$ cat src/rtl/ex_mem_pkg.sv
// Shared types and default widths for the EX->MEM pipeline stage.
// Control bit positions follow the {reg_write, mem_to_reg, mem_read, mem_write} ordering.
package ex_mem_pkg;

    localparam int XLEN_DEF      = 32;
    localparam int NUM_LANES_DEF = 4;
    localparam int LANE_W_DEF    = 32;
    localparam int RADDR_W_DEF   = 5;
    localparam int CNT_W_DEF     = 16;

    localparam int CTRL_W         = 4;
    localparam int CTRL_REG_WRITE = 3;
    localparam int CTRL_MEM_TO_REG = 2;
    localparam int CTRL_MEM_READ  = 1;
    localparam int CTRL_MEM_WRITE = 0;

    typedef struct packed {
        logic reg_write;
        logic mem_to_reg;
        logic mem_read;
        logic mem_write;
    } ctrl_t;

    // Payload layout at the default widths; the stage packs the same field order
    // into a flat vector so non-default parameters keep working.
    typedef struct packed {
        logic [XLEN_DEF-1:0]                 pc;
        logic [XLEN_DEF-1:0]                 instr;
        logic [XLEN_DEF-1:0]                 alu;
        logic [XLEN_DEF-1:0]                 rd_data;
        logic [NUM_LANES_DEF*LANE_W_DEF-1:0] valu;
        logic [NUM_LANES_DEF-1:0]            lane_en;
        logic [RADDR_W_DEF-1:0]              rd_addr;
        logic                                zero;
        ctrl_t                               ctrl;
    } ex_mem_payload_t;

endpackage

$ cat src/rtl/ex_mem_stage_pipe_slot.sv
// Payload-wide register with load enable; the synchronous clear wins over load.
module pipe_slot #(
    parameter int W = 8
) (
    input  logic         clk_i,
    input  logic         clr_i,
    input  logic         ld_i,
    input  logic [W-1:0] d_i,
    output logic [W-1:0] q_o
);

    logic [W-1:0] q_d;
    logic [W-1:0] q_q;

    always_comb begin
        q_d = q_q;
        if (clr_i) begin
            q_d = '0;
        end else if (ld_i) begin
            q_d = d_i;
        end
    end

    always_ff @(posedge clk_i) begin
        q_q <= q_d;
    end

    assign q_o = q_q;

endmodule

$ cat src/rtl/ex_mem_stage.sv
// EX->MEM stage: valid/ready register with a one-entry skid, flush, bubble-masked
// control and a saturating stall counter. Output appears one cycle after acceptance.
module ex_mem_stage
    import ex_mem_pkg::*;
#(
    parameter int XLEN      = XLEN_DEF,
    parameter int NUM_LANES = NUM_LANES_DEF,
    parameter int LANE_W    = LANE_W_DEF,
    parameter int RADDR_W   = RADDR_W_DEF,
    parameter int CNT_W     = CNT_W_DEF
) (
    input  logic                        clk_i,
    input  logic                        rst_i,
    input  logic                        flush_i,
    input  logic                        s_valid_i,
    output logic                        s_ready_o,
    input  logic [XLEN-1:0]             s_pc_i,
    input  logic [XLEN-1:0]             s_instr_i,
    input  logic [XLEN-1:0]             s_alu_i,
    input  logic [XLEN-1:0]             s_rd_data_i,
    input  logic [NUM_LANES*LANE_W-1:0] s_valu_i,
    input  logic [NUM_LANES-1:0]        s_lane_en_i,
    input  logic [RADDR_W-1:0]          s_rd_addr_i,
    input  logic                        s_zero_i,
    input  logic [CTRL_W-1:0]           s_ctrl_i,
    output logic                        m_valid_o,
    input  logic                        m_ready_i,
    output logic [XLEN-1:0]             m_pc_o,
    output logic [XLEN-1:0]             m_instr_o,
    output logic [XLEN-1:0]             m_alu_o,
    output logic [XLEN-1:0]             m_rd_data_o,
    output logic [NUM_LANES*LANE_W-1:0] m_valu_o,
    output logic [NUM_LANES-1:0]        m_lane_en_o,
    output logic [RADDR_W-1:0]          m_rd_addr_o,
    output logic                        m_zero_o,
    output logic [CTRL_W-1:0]           m_ctrl_o,
    output logic [CNT_W-1:0]            stall_cnt_o
);

    localparam int VW = NUM_LANES * LANE_W;
    localparam int PW = 4 * XLEN + VW + NUM_LANES + RADDR_W + 1 + CTRL_W;

    localparam logic [1:0] ST_EMPTY = 2'd0;
    localparam logic [1:0] ST_FULL  = 2'd1;
    localparam logic [1:0] ST_SKID  = 2'd2;

    logic [1:0]       state_d, state_q;
    logic             s_ready_d, s_ready_q;
    logic [CNT_W-1:0] stall_cnt_d, stall_cnt_q;
    logic             main_ld, skid_ld;
    logic             in_xfer, out_xfer;
    logic [VW-1:0]    valu_masked;
    logic [PW-1:0]    in_pl, main_in, main_pl, skid_pl;
    logic [CTRL_W-1:0] main_ctrl_raw;
    ctrl_t            main_ctrl;

    // Disabled lanes are stored as zero so stale lane data never reaches MEM.
    for (genvar k = 0; k < NUM_LANES; k++) begin : g_lane_mask
        assign valu_masked[k*LANE_W +: LANE_W] =
            s_lane_en_i[k] ? s_valu_i[k*LANE_W +: LANE_W] : '0;
    end

    assign in_pl = {s_pc_i, s_instr_i, s_alu_i, s_rd_data_i, valu_masked,
                    s_lane_en_i, s_rd_addr_i, s_zero_i, s_ctrl_i};

    assign m_valid_o = (state_q != ST_EMPTY);
    assign s_ready_o = s_ready_q;
    assign in_xfer   = s_valid_i & s_ready_q;
    assign out_xfer  = m_valid_o & m_ready_i;

    always_comb begin
        state_d = state_q;
        main_ld = 1'b0;
        skid_ld = 1'b0;
        case (state_q)
            ST_EMPTY: begin
                if (in_xfer) begin
                    state_d = ST_FULL;
                    main_ld = 1'b1;
                end
            end
            ST_FULL: begin
                if (in_xfer && out_xfer) begin
                    main_ld = 1'b1;
                end else if (in_xfer) begin
                    state_d = ST_SKID;
                    skid_ld = 1'b1;
                end else if (out_xfer) begin
                    state_d = ST_EMPTY;
                end
            end
            ST_SKID: begin
                if (out_xfer) begin
                    state_d = ST_FULL;
                    main_ld = 1'b1;
                end
            end
            default: state_d = ST_EMPTY;
        endcase
        // Flush drops any concurrent load; slots keep their contents so m_* hold.
        if (flush_i) begin
            state_d = ST_EMPTY;
            main_ld = 1'b0;
            skid_ld = 1'b0;
        end
        s_ready_d = (state_d != ST_SKID);
    end

    always_comb begin
        stall_cnt_d = stall_cnt_q;
        if (m_valid_o && !m_ready_i && (stall_cnt_q != {CNT_W{1'b1}})) begin
            stall_cnt_d = stall_cnt_q + CNT_W'(1);
        end
    end

    always_ff @(posedge clk_i) begin
        if (rst_i) begin
            state_q     <= ST_EMPTY;
            s_ready_q   <= 1'b1;
            stall_cnt_q <= '0;
        end else begin
            state_q     <= state_d;
            s_ready_q   <= s_ready_d;
            stall_cnt_q <= stall_cnt_d;
        end
    end

    assign main_in = (state_q == ST_SKID) ? skid_pl : in_pl;

    pipe_slot #(.W(PW)) u_main (
        .clk_i (clk_i),
        .clr_i (rst_i),
        .ld_i  (main_ld),
        .d_i   (main_in),
        .q_o   (main_pl)
    );

    pipe_slot #(.W(PW)) u_skid (
        .clk_i (clk_i),
        .clr_i (rst_i),
        .ld_i  (skid_ld),
        .d_i   (in_pl),
        .q_o   (skid_pl)
    );

    assign {m_pc_o, m_instr_o, m_alu_o, m_rd_data_o, m_valu_o,
            m_lane_en_o, m_rd_addr_o, m_zero_o, main_ctrl_raw} = main_pl;
    assign main_ctrl = ctrl_t'(main_ctrl_raw);

    // Bubbles present no memory or register-file side effects.
    always_comb begin
        m_ctrl_o = '0;
        if (m_valid_o) begin
            m_ctrl_o[CTRL_REG_WRITE]  = main_ctrl.reg_write;
            m_ctrl_o[CTRL_MEM_TO_REG] = main_ctrl.mem_to_reg;
            m_ctrl_o[CTRL_MEM_READ]   = main_ctrl.mem_read;
            m_ctrl_o[CTRL_MEM_WRITE]  = main_ctrl.mem_write;
        end
    end

    assign stall_cnt_o = stall_cnt_q;

endmodule

$ cat config.mk
export PLATFORM = asap7
export DESIGN_NAME = ex_mem_stage
export DESIGN_NICKNAME = d
export VERILOG_FILES = /design/src/rtl/ex_mem_pkg.sv /design/src/rtl/ex_mem_stage_pipe_slot.sv /design/src/rtl/ex_mem_stage.sv
export SDC_FILE = /design/constraint.sdc
export NUM_CORES = 1
export LEC_CHECK = 0
export ABC_CLOCK_PERIOD_IN_PS = 880
export BUFFER_PORTS_ARGS = -buffer_cell BUFx2_ASAP7_75t_R
export CAP_MARGIN = 20
export CORE_UTILIZATION = 25
export CORNER = WC
export CTS_CLUSTER_DIAMETER = 10
export CTS_CLUSTER_SIZE = 25
export DETAILED_ROUTE_END_ITERATION = 10
export SLEW_MARGIN = 20
export SYNTH_ARGS = -nofsm -noshare
export SYNTH_HDL_FRONTEND = slang
export SYNTH_SLANG_ARGS = --single-unit
$ cat constraint.sdc
# times in ps, capacitances in fF
create_clock -name clk_i -period 880 [get_ports clk_i]
set_clock_uncertainty 10 [all_clocks]
set_input_delay 88 -clock clk_i [delete_from_list [all_inputs] [get_ports clk_i]]
set_output_delay 88 -clock clk_i [all_outputs]
set_load 3 [all_outputs]
==> results of run 1 <==
==> per-stage QoR <==
| stage | setup slack (ps) | instances | area (um^2) | hold WS, ps |
|---|---|---|---|---|
| finish | 282 | 3892 | 448 | 12.5 |
| floorplan | 418 | 3340 | 410 | 70.8 |
| CTS | 276 | 3873 | 444 | 0.0127 |
| detailed placement | 281 | 3527 | 406 | 74.7 |
| global placement | 282 | 3527 | 406 | 74.9 |
| global route | 246 | 3892 | 448 | 0.0968 |
==> layer usage <==
metal | share of wire | track usage | vias to the layer above | routed length (um)
M7 | 0 | 0 | - | 0
M1 | - | - | 10900 | -
M6 | 0.00079 | 0.000546 | 2 | 8
M3 | 0.46 | 0.123 | 1562 | 4620
M4 | 0.10 | 0.0242 | 413 | 1020
M2 | 0.39 | 0.146 | 15400 | 3910
M5 | 0.056 | 0.0221 | 4 | 565
==> sequential cells by signal, indices dropped and copies added (netlist names) <==
register / count
s_ready_o: 1
stall_cnt_o: 16
state_q: 2
u_main.q_o: 270
u_skid.q_o: 270
==> logic make-up after synthesis <==
kind of cell / Yosys count / synth area share
buffers and inverters: 1099 / 0.181
AND/OR/NAND/NOR: 975 / 0.209
AO/OA/AOI/OAI: 701 / 0.210
flip-flops: 559 / 0.397
XOR/XNOR: 6 / 0.00234
==> path summary, 6_finish.rpt <==
check | from | end | slack, ps | depth (start not counted)
setup / recovery | state_q[0]$_SDFF_PP0_ | u_main.q_o[254]$_SDFFE_PP0P_ | 282 | 6
hold / removal | rst_i | u_main.q_o[228]$_SDFFE_PP0P_ | 12 | 3
setup reg to reg | state_q[0]$_SDFF_PP0_ | u_main.q_o[254]$_SDFFE_PP0P_ | 282 | 6
hold reg to reg | u_main.q_o[158]$_SDFFE_PP0P_ | u_main.q_o[158]$_SDFFE_PP0P_ | 75 | 1
==> worst reg2reg max path, stage delays in order (launching register included) <==
cell and delay (ps):
DFFHQNx1 120, NOR2x1 39, OR4x1 71, AO21x2 79
BUFx5 91, BUFx2 117, AOI211x1 41
==> power by group <==
group	switching [uW]	leakage (uW)	internal, uW
Sequential	12.4	1.47	625
Combinational	98.9	3.83	88.9
Clock	246	0.322	249
Total	357	5.62	963
==> area by class of cell <==
type | count | area (um^2) | area share
multi-input combinational | 1682 | 173 | 0.386
sequential | 559 | 163 | 0.364
timing repair buffer | 924 | 71.5 | 0.159
inverter | 291 | 12.8 | 0.0285
clock buffer | 44 | 12.4 | 0.0276
tap | 373 | 10.9 | 0.0243
clock inverter | 19 | 4.53 | 0.0101
==> cells in the mapped netlist (4+ instances only) <==
library cell,number
AND2x2,7
AND3x1,262
AO21x1,135
AOI211x1,144
BUFx12f,6
BUFx2,707
BUFx3,91
BUFx6f,4
DFFHQNx1,559
INVx1,290
NAND2x1,416
NOR2x1,136
OA211x2,415
OR3x1,133
OR4x1,12
XNOR2x2,6
==> what timing repair did <==
action,in CTS,in global routing
setup endpoints to repair,0,0
hold endpoints to repair,405,7
hold buffers,283,7
==> impl_metrics.json, run 1 <==
{
  "outcome": "complete, no violations",
  "fill_cells": 6891,
  "crit_chain": "NOR2x1, OR4x1, AO21x2, BUFx5, BUFx2, AOI211x1",
  "start_util": 0.252,
  "clock_latency_ps": 141,
  "slowest_stage": "DFFHQNx1",
  "cts_buffer_depth": 3,
  "numPortBuffers": 562,
  "synthToLayoutAreaGrowth_pct": 9.19,
  "finalSetupTns_ps": 0,
  "yosysTopAreaCell": "DFFHQNx1",
  "avgRoutedWirePerCell_um": 2.60,
  "cp_slowest_stage_delay_ps": 120,
  "tightest_slew_ps": 252,
  "ys_top_cells_by_area": "DFFHQNx1 (40%), BUFx2 (13%), OA211x2 (12%), NAND2x1 (8.9%), AOI211x1 (6.1%)",
  "core_region_area_mm2": 0.00163,
  "firstDrtPassIters": 4,
  "leakagePower_uw": 5.62,
  "grt_overflow": 0,
  "slew_violations": 0,
  "max-vdd-ir-drop_mv": 1.29,
  "utilization": 0.275,
  "dieHeight_um": 42.5,
  "dpl.hpwl_um": 6850,
  "critical-path-top-delay-family": "buffers and inverters",
  "die_x_um": 42.5,
  "drive_above_1_share": 0.405,
  "cts_made_buffers": 36,
  "ys_warn_count": 1,
  "htreeDepth": 2,
  "synthFlopType": "DFFHQNx1",
  "postSynthAreaPerCell_um2": 0.123,
  "fin_nets": 3769,
  "drc": 0,
  "path_buf_inv": 2,
  "syn_nets": 3615,
  "grt_pass1_wl_um": 14900,
  "first_global_vias": 25600,
  "final_common_cell": "BUFx2",
  "netlist_instances": 3340,
  "num_rows": 149,
  "clk_pin_slew_ps": 25,
  "critical_path_class": "reg -> reg",
  "startpoint_type": "register",
  "antenna_left": 0,
  "grt.total_usage": 0.0643,
  "power.total_uw": 1330,
  "routed_wl_um": 10100,
  "synth_top_area_share": 0.397,
  "cts_setup_buffers": 0,
  "drt-initial-drc-count": 547,
  "seq_area_frac_synth": 0.397,
  "root_buffer": "BUFx8",
  "cts_tree": "done",
  "synthArstFlopShare": 0,
  "gp_congestion": 0.557,
  "grt_max_degree": 115,
  "min_path_type": "in -> reg",
  "routed_via_density": 7.29,
  "hold_viol_final": 0,
  "ys_seq_elements": 559,
  "period_needed_ps": 598,
  "setup_viol": 0,
  "vias": 28400,
  "drv_cap": 0,
  "cts_sinks": 559,
  "powerDensity_mw_per_mm2": 2960,
  "rsz0062_at_grt": "false",
  "worst-path-max-fanout": 36,
  "ioPinCount": 563,
  "max_freq_ghz": 1.67,
  "relSlewSlack": 0.214,
  "ys_types": 25,
  "worstPathRequired_ps": 974,
  "die_area_mm2": 0.00181,
  "syn-cell-area_um2": 410,
  "critPathCaptureType": "register",
  "n_antenna_cell": 0,
  "layout_common_cells": "BUFx2 (884), DFFHQNx1 (559), NAND2x1 (415), OA211x2 (415), INVx1 (289)",
  "worstPathArrival_ps": 692,
  "fin_crit_sh": 0.680,
  "post_cts_resized": 0
}
Power figures use the tool's default switching activity.
==> run 2: changes to the inputs <==
ABC_AREA = 1   (was unset)
ABC_CLOCK_PERIOD_IN_PS = 520   (was 880)
clock period = 520 ps   (was 880 ps; I/O delays follow)
==> run 2 against run 1 <==
Synthesized cell count is 2.7% lower. Largest cell class unchanged. Register-to-register slack worse by 260 ps. Cell count grew 21%. Area after synthesis up 1.4%. Wire length up 5.1%. Sequential cell count is the same.
==> impl_metrics.json, run 2 <==
{
  "worstPathArrival_ps": 607,
  "placed_area_um2": 437,
  "worstSetupEndpoint": "u_skid.q_o[220]$_SDFFE_PP0P_",
  "dpl.hpwl_um": 7530,
  "reg2reg_depth": 8,
  "yosysTopAreaCell": "DFFHQNx1",
  "cts_made_buffers": 35,
  "rsz0062_at_grt": "true",
  "worst_r2r_endpoint": "u_skid.q_o[220]$_SDFFE_PP0P_",
  "synth_top_area_share": 0.392,
  "critPathLaunch": "state_q[0]$_SDFF_PP0_",
  "vias": 31200,
  "seq_area_frac_synth": 0.392,
  "powerDensity_mw_per_mm2": 4570,
  "die_x_um": 42.8,
  "wl_m4_um": 810,
  "n_antenna_cell": 0,
  "startpoint_type": "register",
  "drive_above_1_share": 0.410,
  "relSlewSlack": 0.320,
  "firstDrtPassIters": 4,
  "drv_cap": 0,
  "max-vdd-ir-drop_mv": 2.21,
  "core_region_area_mm2": 0.00165,
  "tightest_slew_ps": 218,
  "clock_latency_ps": 142,
  "antenna_left": 0,
  "synthFlopType": "DFFHQNx1",
  "critical_path_class": "reg -> reg",
  "ys_seq_elements": 559,
  "m2_length_um": 4160,
  "leakagePower_uw": 6.77,
  "ys_warn_count": 1,
  "multi_input_area_um2": 193,
  "fill_cells": 7308,
  "postSynthAreaPerCell_um2": 0.128,
  "final_common_cell": "BUFx2",
  "num_rows": 150,
  "ys_top_cells_by_area": "DFFHQNx1 (39%), AOI21x1 (19%), OAI21x1 (7.8%), BUFx2 (7.0%), AO21x1 (5.8%)",
  "synth_compound_area_frac": 0.365,
  "yosys.area_share.simple": 0.100,
  "worstPathRequired_ps": 624,
  "synth_comb_area_leader": "compound AO/OA/AOI/OAI gates",
  "yosysMostFrequentCell": "AOI21x1",
  "final_area_um2": 516,
  "route.m3.wl_um": 5180,
  "ioPinCount": 563,
  "cts_buffer_depth": 3,
  "drt-initial-drc-count": 514,
  "syn-cell-area_um2": 416,
  "critPathCaptureType": "register",
  "ys_types": 25,
  "dieHeight_um": 42.8,
  "min_path_type": "in -> reg",
  "grt_pass1_wl_um": 16300,
  "finalSetupTns_ps": 0,
  "routed_via_density": 6.66,
  "grt.total_usage": 0.0683,
  "netlist_instances": 3251,
  "grt_max_degree": 77,
  "root_buffer": "BUFx8",
  "worst-path-max-fanout": 44,
  "fin_nets": 4567,
  "cts_sinks": 559,
  "routed_wl_um": 10600,
  "fin_crit_sh": 0.967,
  "layout_common_cells": "BUFx2 (1440), AOI21x1 (684), DFFHQNx1 (557)",
  "numPortBuffers": 562,
  "grt_overflow": 0,
  "drc": 0,
  "outcome": "complete, no violations",
  "netlist_top_cells_count": "AOI21x1 (684), DFFHQNx1 (559), BUFx2 (398), INVx1 (292), OAI21x1 (279)",
  "first_global_vias": 29500,
  "cts_tree": "done",
  "htreeDepth": 2,
  "r2r_slack_ps": 17,
  "syn_nets": 3526,
  "reg2reg_from": "state_q[0]$_SDFF_PP0_",
  "synth_fa_ha_area_frac": 0,
  "clk_pin_slew_ps": 24,
  "synth_xor_xnor_area_share": 0,
  "utilization": 0.313,
  "hold_viol_final": 0,
  "start_util": 0.252,
  "die_area_mm2": 0.00183,
  "slew_violations": 0,
  "seq_area_um2": 163,
  "avgRoutedWirePerCell_um": 2.27,
  "gp_congestion": 0.559,
  "synthArstFlopShare": 0,
  "period_needed_ps": 503,
  "max_freq_ghz": 1.99,
  "setup_viol": 0,
  "synthToLayoutAreaGrowth_pct": 24.0
}
-- run 2: changes by cell type after synthesis, sizes merged, moves of 141 or more --
| cell | previous run | this run |
|---|---|---|
| NAND2 | 416 | 146 |
| OAI21 | 0 | 279 |
| OA21 | 3 | 144 |
| AOI211 | 144 | 2 |
| AO21 | 135 | 278 |
| BUF | 808 | 537 |
| OA211 | 415 | 1 |
| AOI21 | 3 | 684 |
-- run 2: area by class of cell --
cell class,count,area share
clock buffer,45,0.0245
clock inverter,15,0.00896
inverter,296,0.0256
multi-input combinational,1859,0.375
sequential,559,0.316
tap,376,0.0212
timing repair buffer,1541,0.229
-- run 2: logic make-up (layout without fill, tap and decap cells) --
| group | count (synthesis) | after routing |
|---|---|---|
| and+or+nand+nor | 471 | 471 |
| DFF | 559 | 559 |
| AOI/OAI and AO/OA | 1388 | 1388 |
| buffers and inverters | 833 | 1897 |
-- run 2: worst min path at each step --
stage	end	cells past startpoint	startpoint	slack, ps
floorplan	u_skid.q_o[100]$_SDFFE_PP0P_	2	s_valu_i[86]	59
global route	u_skid.q_o[241]$_SDFFE_PP0P_	5	s_pc_i[3]	0.6
finish	u_skid.q_o[140]$_SDFFE_PP0P_	4	rst_i	13
CTS	u_skid.q_o[135]$_SDFFE_PP0P_	3	s_valu_i[121]	-62
global placement	u_main.q_o[188]$_SDFFE_PP0P_	1	u_main.q_o[188]$_SDFFE_PP0P_	68
detailed placement	u_main.q_o[200]$_SDFFE_PP0P_	1	u_main.q_o[200]$_SDFFE_PP0P_	68
-- run 2: repair_timing --
| item | CTS | global route |
|---|---|---|
| hold endpoints to repair | 539 | 57 |
| endpoints found under the setup margin | 0 | 120 |
| setup buffers | 0 | 1 |
| hold buffers | 772 | 61 |
| resized for setup | 0 | 8 |
-- run 2: worst max-delay path: stages, from the launching register on --
cell,delay [ps]
DFFHQNx3,121
INVx1,37
AND4x1,64
NAND2x2,26
BUFx3,47
BUFx10,59
AOI21x1,27
OA21x2,39
BUFx2,25
-- run 2: per-layer routing --
| metal | up-vias | track usage | share of wire |
|---|---|---|---|
| M1 | 12500 | - | - |
| M2 | 16700 | 0.156 | 0.39 |
| M3 | 1540 | 0.139 | 0.49 |
| M4 | 417 | 0.0181 | 0.076 |
| M5 | 2 | 0.0197 | 0.045 |
| M6 | 0 | 0.000134 | 0.00019 |
| M7 | - | 0 | 0 |
-- run 2: power by group --
| part | internal, uW | switching (uW) |
|---|---|---|
| logic | 186 | 222 |
| registers | 1060 | 34.8 |
| clock network | 433 | 414 |
| total | 1680 | 671 |
-- run 2: stage by stage --
step | setup WS [ps] | power, uW | hold WS (ps) | std cells
2_1_floorplan | 115 | 1410 | 58.8 | 3251
3_3_place_gp | 24.5 | 1470 | 67.8 | 3795
3_5_place_dp | 23.2 | 1470 | 67.9 | 3795
4_1_cts | 5.12 | 2370 | -62.4 | 4627
5_1_grt | -3.34 | 2430 | 0.626 | 4691
6_report | 17.1 | 2360 | 12.6 | 4691
